### src/rtl/edp_pkg.sv
// Shared constants, types and helpers for the EDP fast-memory (AC block) slice.
package edp_pkg;

  localparam int SLICE_W = 6;
  localparam int BLOCKS  = 8;
  localparam int ACS     = 16;
  localparam int DEPTH   = BLOCKS * ACS;
  localparam int AW      = $clog2(DEPTH);

  typedef logic [AW-1:0]      fm_addr_t;
  typedef logic [SLICE_W-1:0] fm_word_t;

  typedef enum logic {
    FM_INIT,
    FM_RUN
  } fm_state_t;

  // Even partial parity; the 36-bit odd combine happens downstream.
  function automatic logic word_par(input fm_word_t w);
    return ^w;
  endfunction

endpackage

### src/rtl/edp_fm_ram.sv
// Plain FM storage: synchronous write, combinational read, one parity bit per word.
module edp_fm_ram
  import edp_pkg::*;
#(
  parameter int DATA_W = SLICE_W
) (
  input  logic              clk,
  input  logic              we,
  input  fm_addr_t          waddr,
  input  logic [DATA_W-1:0] wdata,
  input  logic              wpar,
  input  fm_addr_t          raddr,
  output logic [DATA_W-1:0] rdata,
  output logic              rpar
);

  logic [DATA_W-1:0] mem [DEPTH];
  logic              par [DEPTH];

  always_ff @(posedge clk) begin
    if (we) begin
      mem[waddr] <= wdata;
      par[waddr] <= wpar;
    end
  end

  assign rdata = mem[raddr];
  assign rpar  = par[raddr];

endmodule

### src/rtl/edp_fm_slice.sv
// FM register-file slice for EDP bits 30..35: clear sweep after reset, registered
// read with write-through bypass, stored partial parity and sticky mismatch flag.
module edp_fm_slice
  import edp_pkg::*;
(
  input  logic               clk_edp_h,
  input  logic               reset_l,
  input  logic [2:0]         apr_fm_block_h,
  input  logic [3:0]         apr_fm_adr_h,
  input  logic               con_fm_write_l,
  input  logic [SLICE_W-1:0] ar_h,
  input  logic               diag_fm_par_flip_h,
  input  logic               fm_par_err_clr_h,
  input  logic               diag_read_func_h,
  output logic [SLICE_W-1:0] fm_h,
  output logic               edp_fm_parity_h,
  output logic               fm_par_err_h,
  output logic               fm_init_busy_h,
  output logic [SLICE_W-1:0] ebus_d_h
);

  fm_state_t state;
  fm_addr_t  init_ctr;
  fm_addr_t  addr;
  logic      run;
  logic      wr_run;
  logic      wpar_new;
  logic      ram_we;
  fm_addr_t  ram_waddr;
  fm_word_t  ram_wdata;
  logic      ram_wpar;
  fm_word_t  rd_word;
  logic      rd_par;
  logic      chk_en;
  logic      mismatch;

  assign addr     = {apr_fm_block_h, apr_fm_adr_h};
  assign run      = (state == FM_RUN);
  assign wr_run   = run & ~con_fm_write_l;
  assign wpar_new = word_par(ar_h) ^ diag_fm_par_flip_h;

  // The clear sweep owns the write port until RUN; CON writes are dropped meanwhile.
  assign ram_we    = ~run | wr_run;
  assign ram_waddr = run ? addr : init_ctr;
  assign ram_wdata = run ? ar_h : '0;
  assign ram_wpar  = run & wpar_new;

  edp_fm_ram #(
    .DATA_W(SLICE_W)
  ) u_ram (
    .clk  (clk_edp_h),
    .we   (ram_we),
    .waddr(ram_waddr),
    .wdata(ram_wdata),
    .wpar (ram_wpar),
    .raddr(addr),
    .rdata(rd_word),
    .rpar (rd_par)
  );

  assign mismatch = (word_par(fm_h) != edp_fm_parity_h);

  always_ff @(posedge clk_edp_h or negedge reset_l) begin
    if (!reset_l) begin
      state           <= FM_INIT;
      init_ctr        <= '0;
      fm_h            <= '0;
      edp_fm_parity_h <= 1'b0;
      fm_par_err_h    <= 1'b0;
      fm_init_busy_h  <= 1'b1;
      chk_en          <= 1'b0;
    end else begin
      case (state)
        FM_INIT: begin
          init_ctr <= init_ctr + 1'b1;
          if (init_ctr == fm_addr_t'(DEPTH - 1)) begin
            state          <= FM_RUN;
            fm_init_busy_h <= 1'b0;
          end
        end
        FM_RUN: begin
          fm_h            <= wr_run ? ar_h : rd_word;
          edp_fm_parity_h <= wr_run ? wpar_new : rd_par;
          // chk_en delays checking until fm_h holds real read data; set beats clear.
          chk_en          <= 1'b1;
          fm_par_err_h    <= (chk_en & mismatch) | (fm_par_err_h & ~fm_par_err_clr_h);
        end
        default: state <= FM_INIT;
      endcase
    end
  end

  assign ebus_d_h = diag_read_func_h ? fm_h : '0;

endmodule

### config.mk
export PLATFORM = ihp-sg13g2
export DESIGN_NAME = edp_fm_slice
export DESIGN_NICKNAME = d
export VERILOG_FILES = /design/src/rtl/edp_pkg.sv /design/src/rtl/edp_fm_ram.sv /design/src/rtl/edp_fm_slice.sv
export SDC_FILE = /design/constraint.sdc
export NUM_CORES = 1
export LEC_CHECK = 0
export ABC_AREA = 1
export BUFFER_PORTS_ARGS = -buffer_cell sg13g2_buf_2
export CELL_PAD_IN_SITES_DETAIL_PLACEMENT = 1
export CELL_PAD_IN_SITES_GLOBAL_PLACEMENT = 2
export CORE_MARGIN = 18
export CORE_UTILIZATION = 47
export DETAILED_ROUTE_END_ITERATION = 6
export PLACE_DENSITY = 0.84
export SLEW_MARGIN = 10
export SYNTH_ARGS = -nofsm -noshare
export SYNTH_HDL_FRONTEND = slang
export SYNTH_SLANG_ARGS = --single-unit
### constraint.sdc
create_clock -name clk_edp_h -period 3 [get_ports clk_edp_h]
set_input_delay 0.45 -clock clk_edp_h [delete_from_list [all_inputs] [get_ports clk_edp_h]]
set_output_delay 0.45 -clock clk_edp_h [all_outputs]
set_load 0.03 [all_outputs]
## Word-level counts from Yosys, hierarchy flattened

Memory sizes are Yosys's and may differ from the RTL's. A register that Yosys moved wholly into a read port is not among the register bits.
Cells that the tools add are included.

- Muxes and demuxes: 8
- Reductions and logical operators: 4
- Equal/unequal tests: 2
- Add/subtract/negate cells: 1
- Bitwise gates (word level): 10

Operators by type and width:

| cell | count |
|---|---|
| $mux W6 | 2 |
| $reduce_xor A6 Y1 | 2 |
| $add A7 B1 Y7 const B | 1 |
| $eq A7 B7 Y1 const B | 1 |
| $mux W7 | 1 |
| $mux W1 | 5 |
| $and A1 B1 Y1 | 4 |
| $not A1 Y1 | 3 |
| $or A1 B1 Y1 | 2 |
| $reduce_and A2 Y1 | 1 |
| $logic_not A1 Y1 | 1 |
| $ne A1 B1 Y1 | 1 |
| $xor A1 B1 Y1 | 1 |

- Register bits after elaboration: 12
- Logic and storage cells: 33
- Memories: 2
- Bits in writable memories: 896

Memory list:

| name | depth | width | read ports | clocked after memory_dff | wr ports | line | source |
|---|---|---|---|---|---|---|---|
| u_ram.mem | 128 | 6 | 1 | 1 | 1 | edp_fm_ram.sv:17 | `logic [DATA_W-1:0] mem [DEPTH];` |
| u_ram.par | 128 | 1 | 1 | 0 | 1 | edp_fm_ram.sv:18 | `logic par [DEPTH];` |

## Logic depth before layout (Yosys ltp)

Gate-level depths: netlist (run 1).

- Depth in word-level cells: 5
- Mapped depth: 17

## Cells and area by module

Synthesis (run 1) repeated with hierarchy kept, for this count alone.

- Cells, all modules: 5571
- Area, all modules: 89253.7 µm²

Modules (own cells, without submodules):

| module | seq. area each (µm²) | cells an instance | area an instance (µm²) | times used |
|---|---|---|---|---|
| edp_fm_ram | 43894.0 | 5420 | 87185.5 | 1 |
| edp_fm_slice | 881.8 | 151 | 2068.2 | 1 |

## Least setup slack after synthesis (run 1)

Ideal clock, no wire load.

- Kind: input-to-reg
- Start point: in apr_fm_adr_h[2]
- End point: reg fm_h[3], read port of u_ram.mem
- Arrival time: 1399 ps
- Path buffers: 6
- Slack: 1479 ps
- Required time: 2878 ps
- Setup time: 122 ps
- Stages on the path: 12
- Cells stage by stage: buf_16 > buf_16 > buf_16 > buf_8 > buf_16 > xor2_1 > o21ai_1 > nand4_1 > buf_4 > inv_1 > a21oi_1 > a21oi_2

RTL lines:

| item | line | source |
|---|---|---|
| start, declared | edp_fm_slice.sv:9 | `input logic [3:0] apr_fm_adr_h,` |
| end, declared | edp_fm_slice.sv:15 | `output logic [SLICE_W-1:0] fm_h,` |

## Worst setup path after layout (run 1)

- Start point: reg state, in the netlist run
- End point: mem u_ram.mem[65][1] in the netlist's numbering

- Longest elaborated chain between the ends: 4
- Elaborated cells on any way between the ends: 7
- Those cells by class: mux: 4; bitwise: 3

RTL lines:

| item | line | source |
|---|---|---|
| start, declared | edp_fm_slice.sv:22 | `fm_state_t state;` |
| start signal, assigned | edp_fm_slice.sv:65 | `state <= FM_INIT;` |
| start signal, assigned | edp_fm_slice.sv:77 | `state <= FM_RUN;` |
| start signal, assigned | edp_fm_slice.sv:88 | `default: state <= FM_INIT;` |
| $and A1 B1 Y1 / $not A1 Y1 (equally long branches) | - |  |
| $or A1 B1 Y1 | edp_fm_slice.sv:43 | `assign ram_we = ~run \| wr_run;` |
| $mux W1 | edp_fm_ram.sv:21 | `if (we) begin` |
| $mux W1 (not written as such) | edp_fm_ram.sv:22 | `mem[waddr] <= wdata;` |
| end, declared | edp_fm_ram.sv:17 |  |

Parallel ways exist; a longest one is shown, timed or not.

==> results of run 1 <==
==> metal layers <==
layer	wire (um)	up-vias	GRT usage, %
Metal2	110500	18390	28.50
Metal5	14	-	0
Metal3	91480	486	18.93
Metal1	-	20170	-
Metal4	3816	2	0.1947
==> stage by stage <==
stage	worst slack (ns)	std cells	hold slack, ns
floorplan	1.479	6427	0.2631
global placement	0.3883	6523	0.2733
detailed placement	0.3745	6523	0.2787
CTS	0.4907	6701	0.1500
global route	0.3506	6701	0.1329
finish	0.6445	6701	0.2647
==> where the power goes <==
group	internal [mW]	switching, mW
combinational	0.268	0.724
sequential	16.5	0.00311
clock	8.63	4.11
==> sequential cells by signal (all words and copies together), names as in the netlist <==
register and count:
chk_en 1, edp_fm_parity_h 1, fm_h 6, fm_init_busy_h 1, fm_par_err_h 1, init_ctr 7
run 1, u_ram.mem 768, u_ram.par 128
==> placed cells by master (no fill, tap or decap) <==
cell      Yosys  routed
nor2b_1       5       5
a21o_1        1       1
tiehi         1     896
nor3_2        3       3
buf_4       180      10
a221oi_1      2       2
nand2_1    1414    1414
buf_8       233      10
nand4_1       2       2
nor2_2       16      16
and3_1        1       1
xnor2_1      13      13
and2_1        2       2
nor2_1      139     139
a21oi_2      14      14
dfrbpq_1    914     914
o21ai_1    1017    1017
buf_1        88     578
nor3_1       18      18
inv_2         9       9
nand2b_2      1       1
buf_16       68     178
inv_4         2       2
buf_2        43     110
nand3b_1     71      71
nor4_1        1       1
xor2_1        5       5
nand3_1     579     579
inv_1       189     189
inv_8         2       2
a21oi_1     146     146
nand2b_1    239     239
nand2_2     114     114
==> area by class of cell <==
class                      count  area, sq um  share of cell area (%)
sequential                   914        44780                   45.47
multi-input combinational   3803        32400                   32.90
clock buffer                 178         8074                   8.199
tie                          896         6503                   6.603
timing repair buffer         708         5574                   5.660
inverter                     202         1152                   1.170
==> final timing paths <==
path	startpoint	slack [ns]	cells after the start	to
max	run$_DFF_PN0_	0.64	6	u_ram.mem[65][1]$_DFFE_PP_
min	reset_l	0.26	1	fm_init_busy_h$_DFFE_PN1P_
max reg2reg	run$_DFF_PN0_	0.64	6	u_ram.mem[65][1]$_DFFE_PP_
min reg2reg	u_ram.mem[126][4]$_DFFE_PP_	0.28	2	u_ram.mem[126][4]$_DFFE_PP_
max in group asynchronous	reset_l	2.16	3	fm_h[2]$_DFFE_PN0P_
min in group clk_edp_h	u_ram.mem[126][4]$_DFFE_PP_	0.28	2	u_ram.mem[126][4]$_DFFE_PP_
==> critical path, cell delays in order, from the launching register on <==
cell      delay, ns
dfrbpq_1       0.26
buf_1          0.27
buf_1          0.28
nand2_1        0.58
buf_1          0.38
buf_1          0.27
o21ai_1        0.15
==> logic make-up (layout without fill, tap and decap cells) <==
logic type	Yosys count	after routing	synth area share, %
AO/OA/AOI/OAI	1180	1180	11.92
AND/OR/NAND/NOR	2605	2605	23.57
buffers and inverters	814	1088	14.77
other	1	896	0.008014
XOR/XNOR	18	18	0.2885
flip-flops	914	914	49.44
==> summary.txt, run 1 <==
Total power -> 30.24 mW
GP Congestion -> 0.4561
Max Slew Vio Count -> 0
Yosys warning count -> 1
Layout area overhead -> 8.748%
Clock skew -> 0.01014 ns
Status -> finished, violations left
Placed Area -> 90410 sq um
Vias/cell -> 5.827
Lkg Pwr -> 5620 nW
Mapped Cells -> 5532
Design Area, Final -> 98480 sq um
Max Clk Rate -> 0.4245 GHz
Hold/Removal Path Class -> primary input to asynchronous set/reset pin
DR iter-0 viols -> 1965
Pwr/cell area -> 307.0 nW/um^2
Postcts setup bufs -> 0
Vias in the first global route -> 41100
Rel. slew slack -> 73.18%
Max-cap violations -> 0
# IOs -> 34
CTS buffer count -> 164
Pins over their fanout limit -> 1
Failing checks -> fanout limit
GRT Util Overall -> 11.69%
Peak supply drop -> 9.244 mV
Final setup viols -> 0
Netlist Area Pre-Place -> 90560 sq um
Post-layout util -> 51.69%
Startpoint types -> flip-flop
Post-synth cell types -> 33
Via count -> 39040
Clk sink count -> 914
Layout Nets -> 6708
Antenna fix cells -> 0
Post-CTS sizing -> 0
Core Rows -> 115
Worst setup EP type -> flip-flop
Core area -> 190500 sq um
I/O Buffers -> 33
CTS tree -> built
Fillers -> 13010
Syn avg cell area -> 16.37 sq um
Wire length per cell -> 30.71 um
WS Path Type -> flip-flop to flip-flop
Die W -> 475.0 um
Cts hold-fix bufs -> 0
Ys flop type -> dfrbpq_1
Largest net degree at the start of global routing -> 17
Initial Util -> 47.54%
Area leader, netlist -> dfrbpq_1
Clock transition at path regs -> 0.02 ns
Final wirelength -> 205800 um
Commonest cells post-synth -> 1414 x nand2_1, 1017 x o21ai_1, 914 x dfrbpq_1
Residual DRC count -> 0
Ranking of synthesized cells by area -> dfrbpq_1 49%, nand2_1 11%, o21ai_1 10%
Hold Vio Cnt, Final -> 0
Worst endpoint required time -> 3.27 ns
Crit path arrival time -> 2.62 ns
Die ar. -> 225600 sq um
RSZ-0062 raised after global routing -> no
Antenna Nets Post-Route -> 0
Tcrit/Tclk final -> 78.52%
H-tree lvl count -> 5
Share of the synthesized area in the top cell type -> 49.44%
Top-count cell post-synth -> nand2_1
Pre-antenna DRT Iters -> 5
Worst-Margin Slew -> 0.6725 ns
Worst-Skew Late Latency -> 0.41 ns
CTS max path bufs -> 4
N_taps -> 0
Root buffer selected by CTS -> buf_16
Yosys reg bits -> 914
Initial antenna violation count -> 1
First-pass GRT wire length -> 307400 um
Detailed placement HPWL -> 155200 um
Share of layout cells above drive strength 1 -> 6.999%
Setup TNS -> 0 ns
Post-synthesis sequential area ratio -> 49.44%
Gr ovfl total -> 0
Die H -> 475.0 um
Min Tclk post-route -> 2.355 ns
Crit path max fanout -> 8
Power figures use the tool's default switching activity.
==> run 2, diff against run 1 <==
Settings changed: CORE_UTILIZATION 47 to 43, PLACE_DENSITY 0.84 to 0.78.
Clock period 3 ns to 2.3 ns, I/O delays scaled along.
==> summary.txt, run 2 (synthesis results as in run 1) <==
Status -> finished, violations left
Failing checks -> fanout limit
CTS buffer count -> 164
H-tree lvl count -> 5
Postcts setup bufs -> 0
Via count -> 39110
Antenna fix cells -> 0
DR iter-0 viols -> 1550
Final setup viols -> 0
Root buffer selected by CTS -> buf_16
GP Congestion -> 0.4479
RSZ-0062 raised after global routing -> no
Worst r2r src -> run$_DFF_PN0_
Crit path arrival time -> 2.42 ns
I/O Buffers -> 33
Hold/Removal Path Class -> primary input to asynchronous set/reset pin
Initial antenna violation count -> 0
Max Slew Vio Count -> 0
Clock transition at path regs -> 0.03 ns
Min Tclk post-route -> 2.128 ns
Share of layout cells above drive strength 1 -> 9.190%
Layout Nets -> 6819
Vias/cell -> 5.742
Detailed placement HPWL -> 158800 um
Most frequent cells in the layout -> 1413 x nand2_1, 1017 x o21ai_1, 914 x dfrbpq_1
Reg2reg path depth -> 9
Die W -> 494.9 um
Register-to-Register Setup Slack -> 0.23 ns
Initial Util -> 43.19%
Crit path max fanout -> 8
Clk sink count -> 914
Post-layout util -> 47.83%
CTS max path bufs -> 4
N_taps -> 0
WS Path Type -> primary input to flip-flop
Die ar. -> 244900 sq um
Pwr/cell area -> 394.9 nW/um^2
Largest net degree at the start of global routing -> 17
# IOs -> 34
Worst endpoint required time -> 2.59 ns
Largest register FFs -> 768
Pins over their fanout limit -> 1
First-pass GRT wire length -> 312200 um
Tcrit/Tclk final -> 92.50%
Die H -> 494.9 um
Gr ovfl total -> 0
Final wirelength -> 209700 um
Fillers -> 14430
Worst-Margin Slew -> 0.4152 ns
Biggest register -> u_ram.mem
Rel. slew slack -> 83.44%
Max Clk Rate -> 0.4700 GHz
FF/Latch Area -> 44780 sq um
Peak supply drop -> 17.99 mV
GRT Util Overall -> 10.94%
Lkg Pwr -> 6739 nW
Worst setup EP type -> flip-flop
Area of the multi-input gates -> 32410 sq um
Pre-antenna DRT Iters -> 5
Startpoint types -> primary input
Most common cell after layout, fill and taps aside -> nand2_1
Min Hold Slack -> 0.1751 ns
R2r endpoint -> u_ram.mem[16][3]$_DFFE_PP_
Cts hold-fix bufs -> 0
Post-CTS sizing -> 0
Residual DRC count -> 0
Core area -> 209700 sq um
Layout area overhead -> 10.74%
Antenna Nets Post-Route -> 0
Worst-Skew Late Latency -> 0.41 ns
Largest registers -> u_ram.mem x768, u_ram.par x128, init_ctr x7
CTS tree -> built
Wire length per cell -> 30.78 um
Clock skew -> 0.01565 ns
Vias in the first global route -> 41760
Hold Vio Cnt, Final -> 0
Max-cap violations -> 0
Core Rows -> 121
## run 2: how the worst max path moves through the flow
stage | startpoint | endpoint | slack [ns] | cells after the start
after floorplan | apr_fm_adr_h[2] | fm_h[3]$_DFFE_PN0P_ | 0.88 | 12
after global placement | apr_fm_adr_h[2] | fm_h[1]$_DFFE_PN0P_ | -0.06 | 18
after detailed placement | apr_fm_adr_h[2] | fm_h[3]$_DFFE_PN0P_ | -0.29 | 16
after CTS | run$_DFF_PN0_ | u_ram.mem[89][1]$_DFFE_PP_ | 0.13 | 7
after global routing | run$_DFF_PN0_ | u_ram.mem[16][3]$_DFFE_PP_ | 0.03 | 10
final | apr_fm_adr_h[2] | fm_h[3]$_DFFE_PN0P_ | 0.17 | 16
## run 2: layout make-up
cell class                 count  area share [%]
sequential                   914           44.65
clock buffer                 178           8.051
multi-input combinational   3803           32.31
inverter                     202           1.149
timing repair buffer         819           7.356
tie                          896           6.484
## run 2: layer usage
metal / routed length [um] / GRT usage, % / up-vias
Metal1: - / - / 20380
Metal2: 109400 / 25.74 / 18350
Metal3: 97170 / 18.54 / 379
Metal4: 3139 / 0.09618 / 2
Metal5: 6 / 0 / -
## run 2: per-stage QoR
| step | std cells | total power, mW | area (sq um) | setup slack (ns) | TNS (ns) |
|---|---|---|---|---|---|
| global placement | 6630 | 23.06 | 92180 | -0.05623 | -0.06626 |
| global route | 6812 | 40.48 | 100300 | 0.03243 | 0 |
| floorplan | 6427 | 22.81 | 97050 | 0.8840 | 0 |
| finish | 6812 | 39.60 | 100300 | 0.1724 | 0 |
| detailed placement | 6634 | 23.07 | 92210 | -0.2880 | -1.704 |
| CTS | 6812 | 39.69 | 100300 | 0.1330 | 0 |
## run 2: worst max-delay path, stage by stage
cell and delay (ns):
buf_2 0.17, buf_8 0.17, buf_8 0.09, buf_1 0.28, buf_8 0.18, buf_1 0.17
buf_1 0.12, nand2b_1 0.07, nand3b_1 0.05, nand3b_1 0.13, nand3_1 0.07, nand3_1 0.07
nand3_1 0.08, nand3_1 0.23, nand3_1 0.11, a21oi_2 0.06
## run 2: report_power, final
group | switching, mW | total, mW | internal, mW
Combinational | 0.976 | 1.41 | 0.431
Clock | 5.41 | 16.7 | 11.3
Sequential | 0.00308 | 21.5 | 21.5
Total | 6.39 | 39.6 | 33.2
==> run 3, diff against run 2 <==
Settings changed: SYNTH_HIERARCHICAL from default to 1.
==> summary.txt, run 3 <==
Worst endpoint required time -> 2.58 ns
Switching portion of total power -> 16.19%
DR iter-0 viols -> 1757
Mapped Cells -> 5571
Initial Util -> 43.24%
Final wirelength -> 212000 um
Worst-Skew Late Latency -> 0.42 ns
Via count -> 39330
Most frequent cells in the layout -> 1537 x nand2_1, 996 x o21ai_1, 914 x dfrbpq_1
Setup ws final -> 0.2897 ns
Top-count cell post-synth -> nand2_1
Min Hold Slack -> 0.1666 ns
Gr ovfl total -> 0
GP Congestion -> 0.4741
Flop pwr share -> 54.2%
Comb pwr share -> 3.8%
Startpoint types -> flip-flop
CP bufs+invs -> 3
Worst-Margin Slew -> 0.5004 ns
Crit path max fanout -> 8
Worst r2r src -> run$_DFF_PN0_
Area leader, netlist -> dfrbpq_1
Rel. slew slack -> 80.04%
Commonest cells post-synth -> 1537 x nand2_1, 996 x o21ai_1, 914 x dfrbpq_1
Clk pwr share -> 42.0%
Post-synthesis sequential area ratio -> 50.17%
Most common cell after layout, fill and taps aside -> nand2_1
Clock transition at path regs -> 0.02 ns
Die W -> 491.6 um
H-tree lvl count -> 5
Die ar. -> 241700 sq um
Ys flop type -> dfrbpq_1
Largest registers -> u_ram/mem x768, u_ram/par x128, init_ctr x7
Yosys reg bits -> 914
CTS max path bufs -> 4
N_taps -> 0
Root buffer selected by CTS -> buf_16
Detailed placement HPWL -> 162100 um
Biggest register -> u_ram/mem
Max Slew Vio Count -> 0
Net Switching -> 6.432 mW
First-pass GRT wire length -> 315000 um
Initial antenna violation count -> 2
Failing checks -> fanout limit
Lkg Pwr -> 6425 nW
CTS buffer count -> 164
GRT Util Overall -> 11.19%
Min Tclk post-route -> 2.010 ns
Crit. Startpoint -> run$_DFF_PN0_
Hold/Removal Path Class -> primary input to asynchronous set/reset pin
Pre-antenna DRT Iters -> 5
Final setup viols -> 0
Post-synth cell types -> 32
Ranking of synthesized cells by area -> dfrbpq_1 50%, nand2_1 12%, o21ai_1 10%
Worst setup EP type -> flip-flop
Share of layout cells above drive strength 1 -> 8.534%
Pwr/cell area -> 390.1 nW/um^2
Largest net degree at the start of global routing -> 17
Crit path arrival time -> 2.29 ns
Max-cap violations -> 0
Core Rows -> 120
Hold Vio Cnt, Final -> 0
Clock skew -> 0.009283 ns
Die H -> 491.6 um
# IOs -> 34
Wire length per cell -> 30.46 um
Antenna fix cells -> 0
Tcrit/Tclk final -> 87.41%
I/O Buffers -> 33
CTS tree -> built
Vias in the first global route -> 42090
Post-CTS sizing -> 0
Core area -> 206400 sq um
Postcts setup bufs -> 0
Status -> finished, violations left
RSZ-0062 raised after global routing -> no
Clk sink count -> 914
Yosys warning count -> 4
Delay-heaviest family, CP -> buffers and inverters
Post-layout util -> 49.33%
Vias/cell -> 5.650
Netlist Area Pre-Place -> 89250 sq um
Max Clk Rate -> 0.4974 GHz
Cell internal pwr -> 33.28 mW
Share of the synthesized area in the top cell type -> 50.17%
Layout area overhead -> 14.07%
Residual DRC count -> 0
Antenna Nets Post-Route -> 0
DP Worst Slack -> -0.09230 ns
Cts hold-fix bufs -> 0
Peak supply drop -> 20.97 mV
Largest register FFs -> 768
Pins over their fanout limit -> 1
Syn avg cell area -> 16.02 sq um
Slowest Stage Delay on Critical Path -> 0.37 ns
Critical-path cell list -> buf_1, o21ai_1, nand2b_2, nor2_1, buf_1, nand2_1, buf_8, o21ai_1
CP max stage cell -> o21ai_1
Layout Nets -> 6967
WS Path Type -> flip-flop to flip-flop
Total power -> 39.72 mW
## run 3: changes by cell type after synthesis, sizes merged, moves of 3 or more
cell,before,now
inv,202,229
nand2,1528,1544
a21oi,160,147
buf,612,603
nor2,155,123
nand3b,71,74
o21ai,1017,996
nor3,21,25
nand2b,240,297
a22oi,0,6
xnor2,13,16
## run 3: area by class of cell
cell class              instances  area (sq um)
fillers                     14270        104600
flip-flops and latches        914         44780
multi-input cells            3824         32380
repair buffers                919          8805
clock buffers                 178          8074
tie cells                     896          6503
inverters                     229          1279
## run 3: worst register-to-register path: stages, from the launching register on
cell	delay, ns
dfrbpq_1	0.21
buf_1	0.15
o21ai_1	0.37
nand2b_2	0.15
nor2_1	0.08
buf_1	0.29
nand2_1	0.36
buf_8	0.16
o21ai_1	0.10
## run 3: layer usage
metal	vias up	track usage [%]	wire [um]
Metal4	4	0.07361	2741
Metal5	-	0.008342	58
Metal1	20720	-	-
Metal2	18240	26.21	110700
Metal3	367	19.09	98500
## run 3: cell families (layout without fill, tap and decap cells)
family / count (synthesis) / in the layout / synth area share [%]
mux: 1 / 1 / 0.02033
flops: 914 / 914 / 50.17
compound gates: 1152 / 1152 / 11.97
simple gates: 2649 / 2649 / 23.92
buf+inv: 832 / 1326 / 13.55
xor+xnor: 22 / 22 / 0.3578
other cells: 1 / 896 / 0.008131
## run 3: final timing paths
kind | endpoint | slack [ns] | cells past startpoint
min in group clk_edp_h | fm_par_err_h$_DFFE_PN0P_ | 0.18 | 4
max in group asynchronous | init_ctr[6]$_DFFE_PN0N_ | 1.52 | 3
hold / removal | fm_par_err_h$_DFFE_PN0P_ | 0.17 | 1
setup / recovery | u_ram/mem[34][4]$_DFFE_PP_ | 0.29 | 8
setup reg to reg | u_ram/mem[34][4]$_DFFE_PP_ | 0.29 | 8
hold reg to reg | u_ram/mem[43][5]$_DFFE_PP_ | 0.28 | 2
## run 3: through the flow
step	setup TNS (ns)	instances	cell area, sq um
5_1_grt	0	6960	101800
2_1_floorplan	0	6466	95750
3_3_place_gp	-0.4863	6781	93730
6_report	0	6960	101800
4_1_cts	0	6960	101800
3_5_place_dp	-1.910	6782	93740
## run 3: power by group through the flow
stage	Sequential (mW)	Combinational (mW)	Clock (mW)
6_report	21.5	1.50	16.7
4_1_cts	21.5	1.48	16.8
3_5_place_dp	21.7	1.47	0
3_3_place_gp	21.7	1.46	0
2_1_floorplan	21.7	1.15	0
5_1_grt	21.5	1.68	17.4
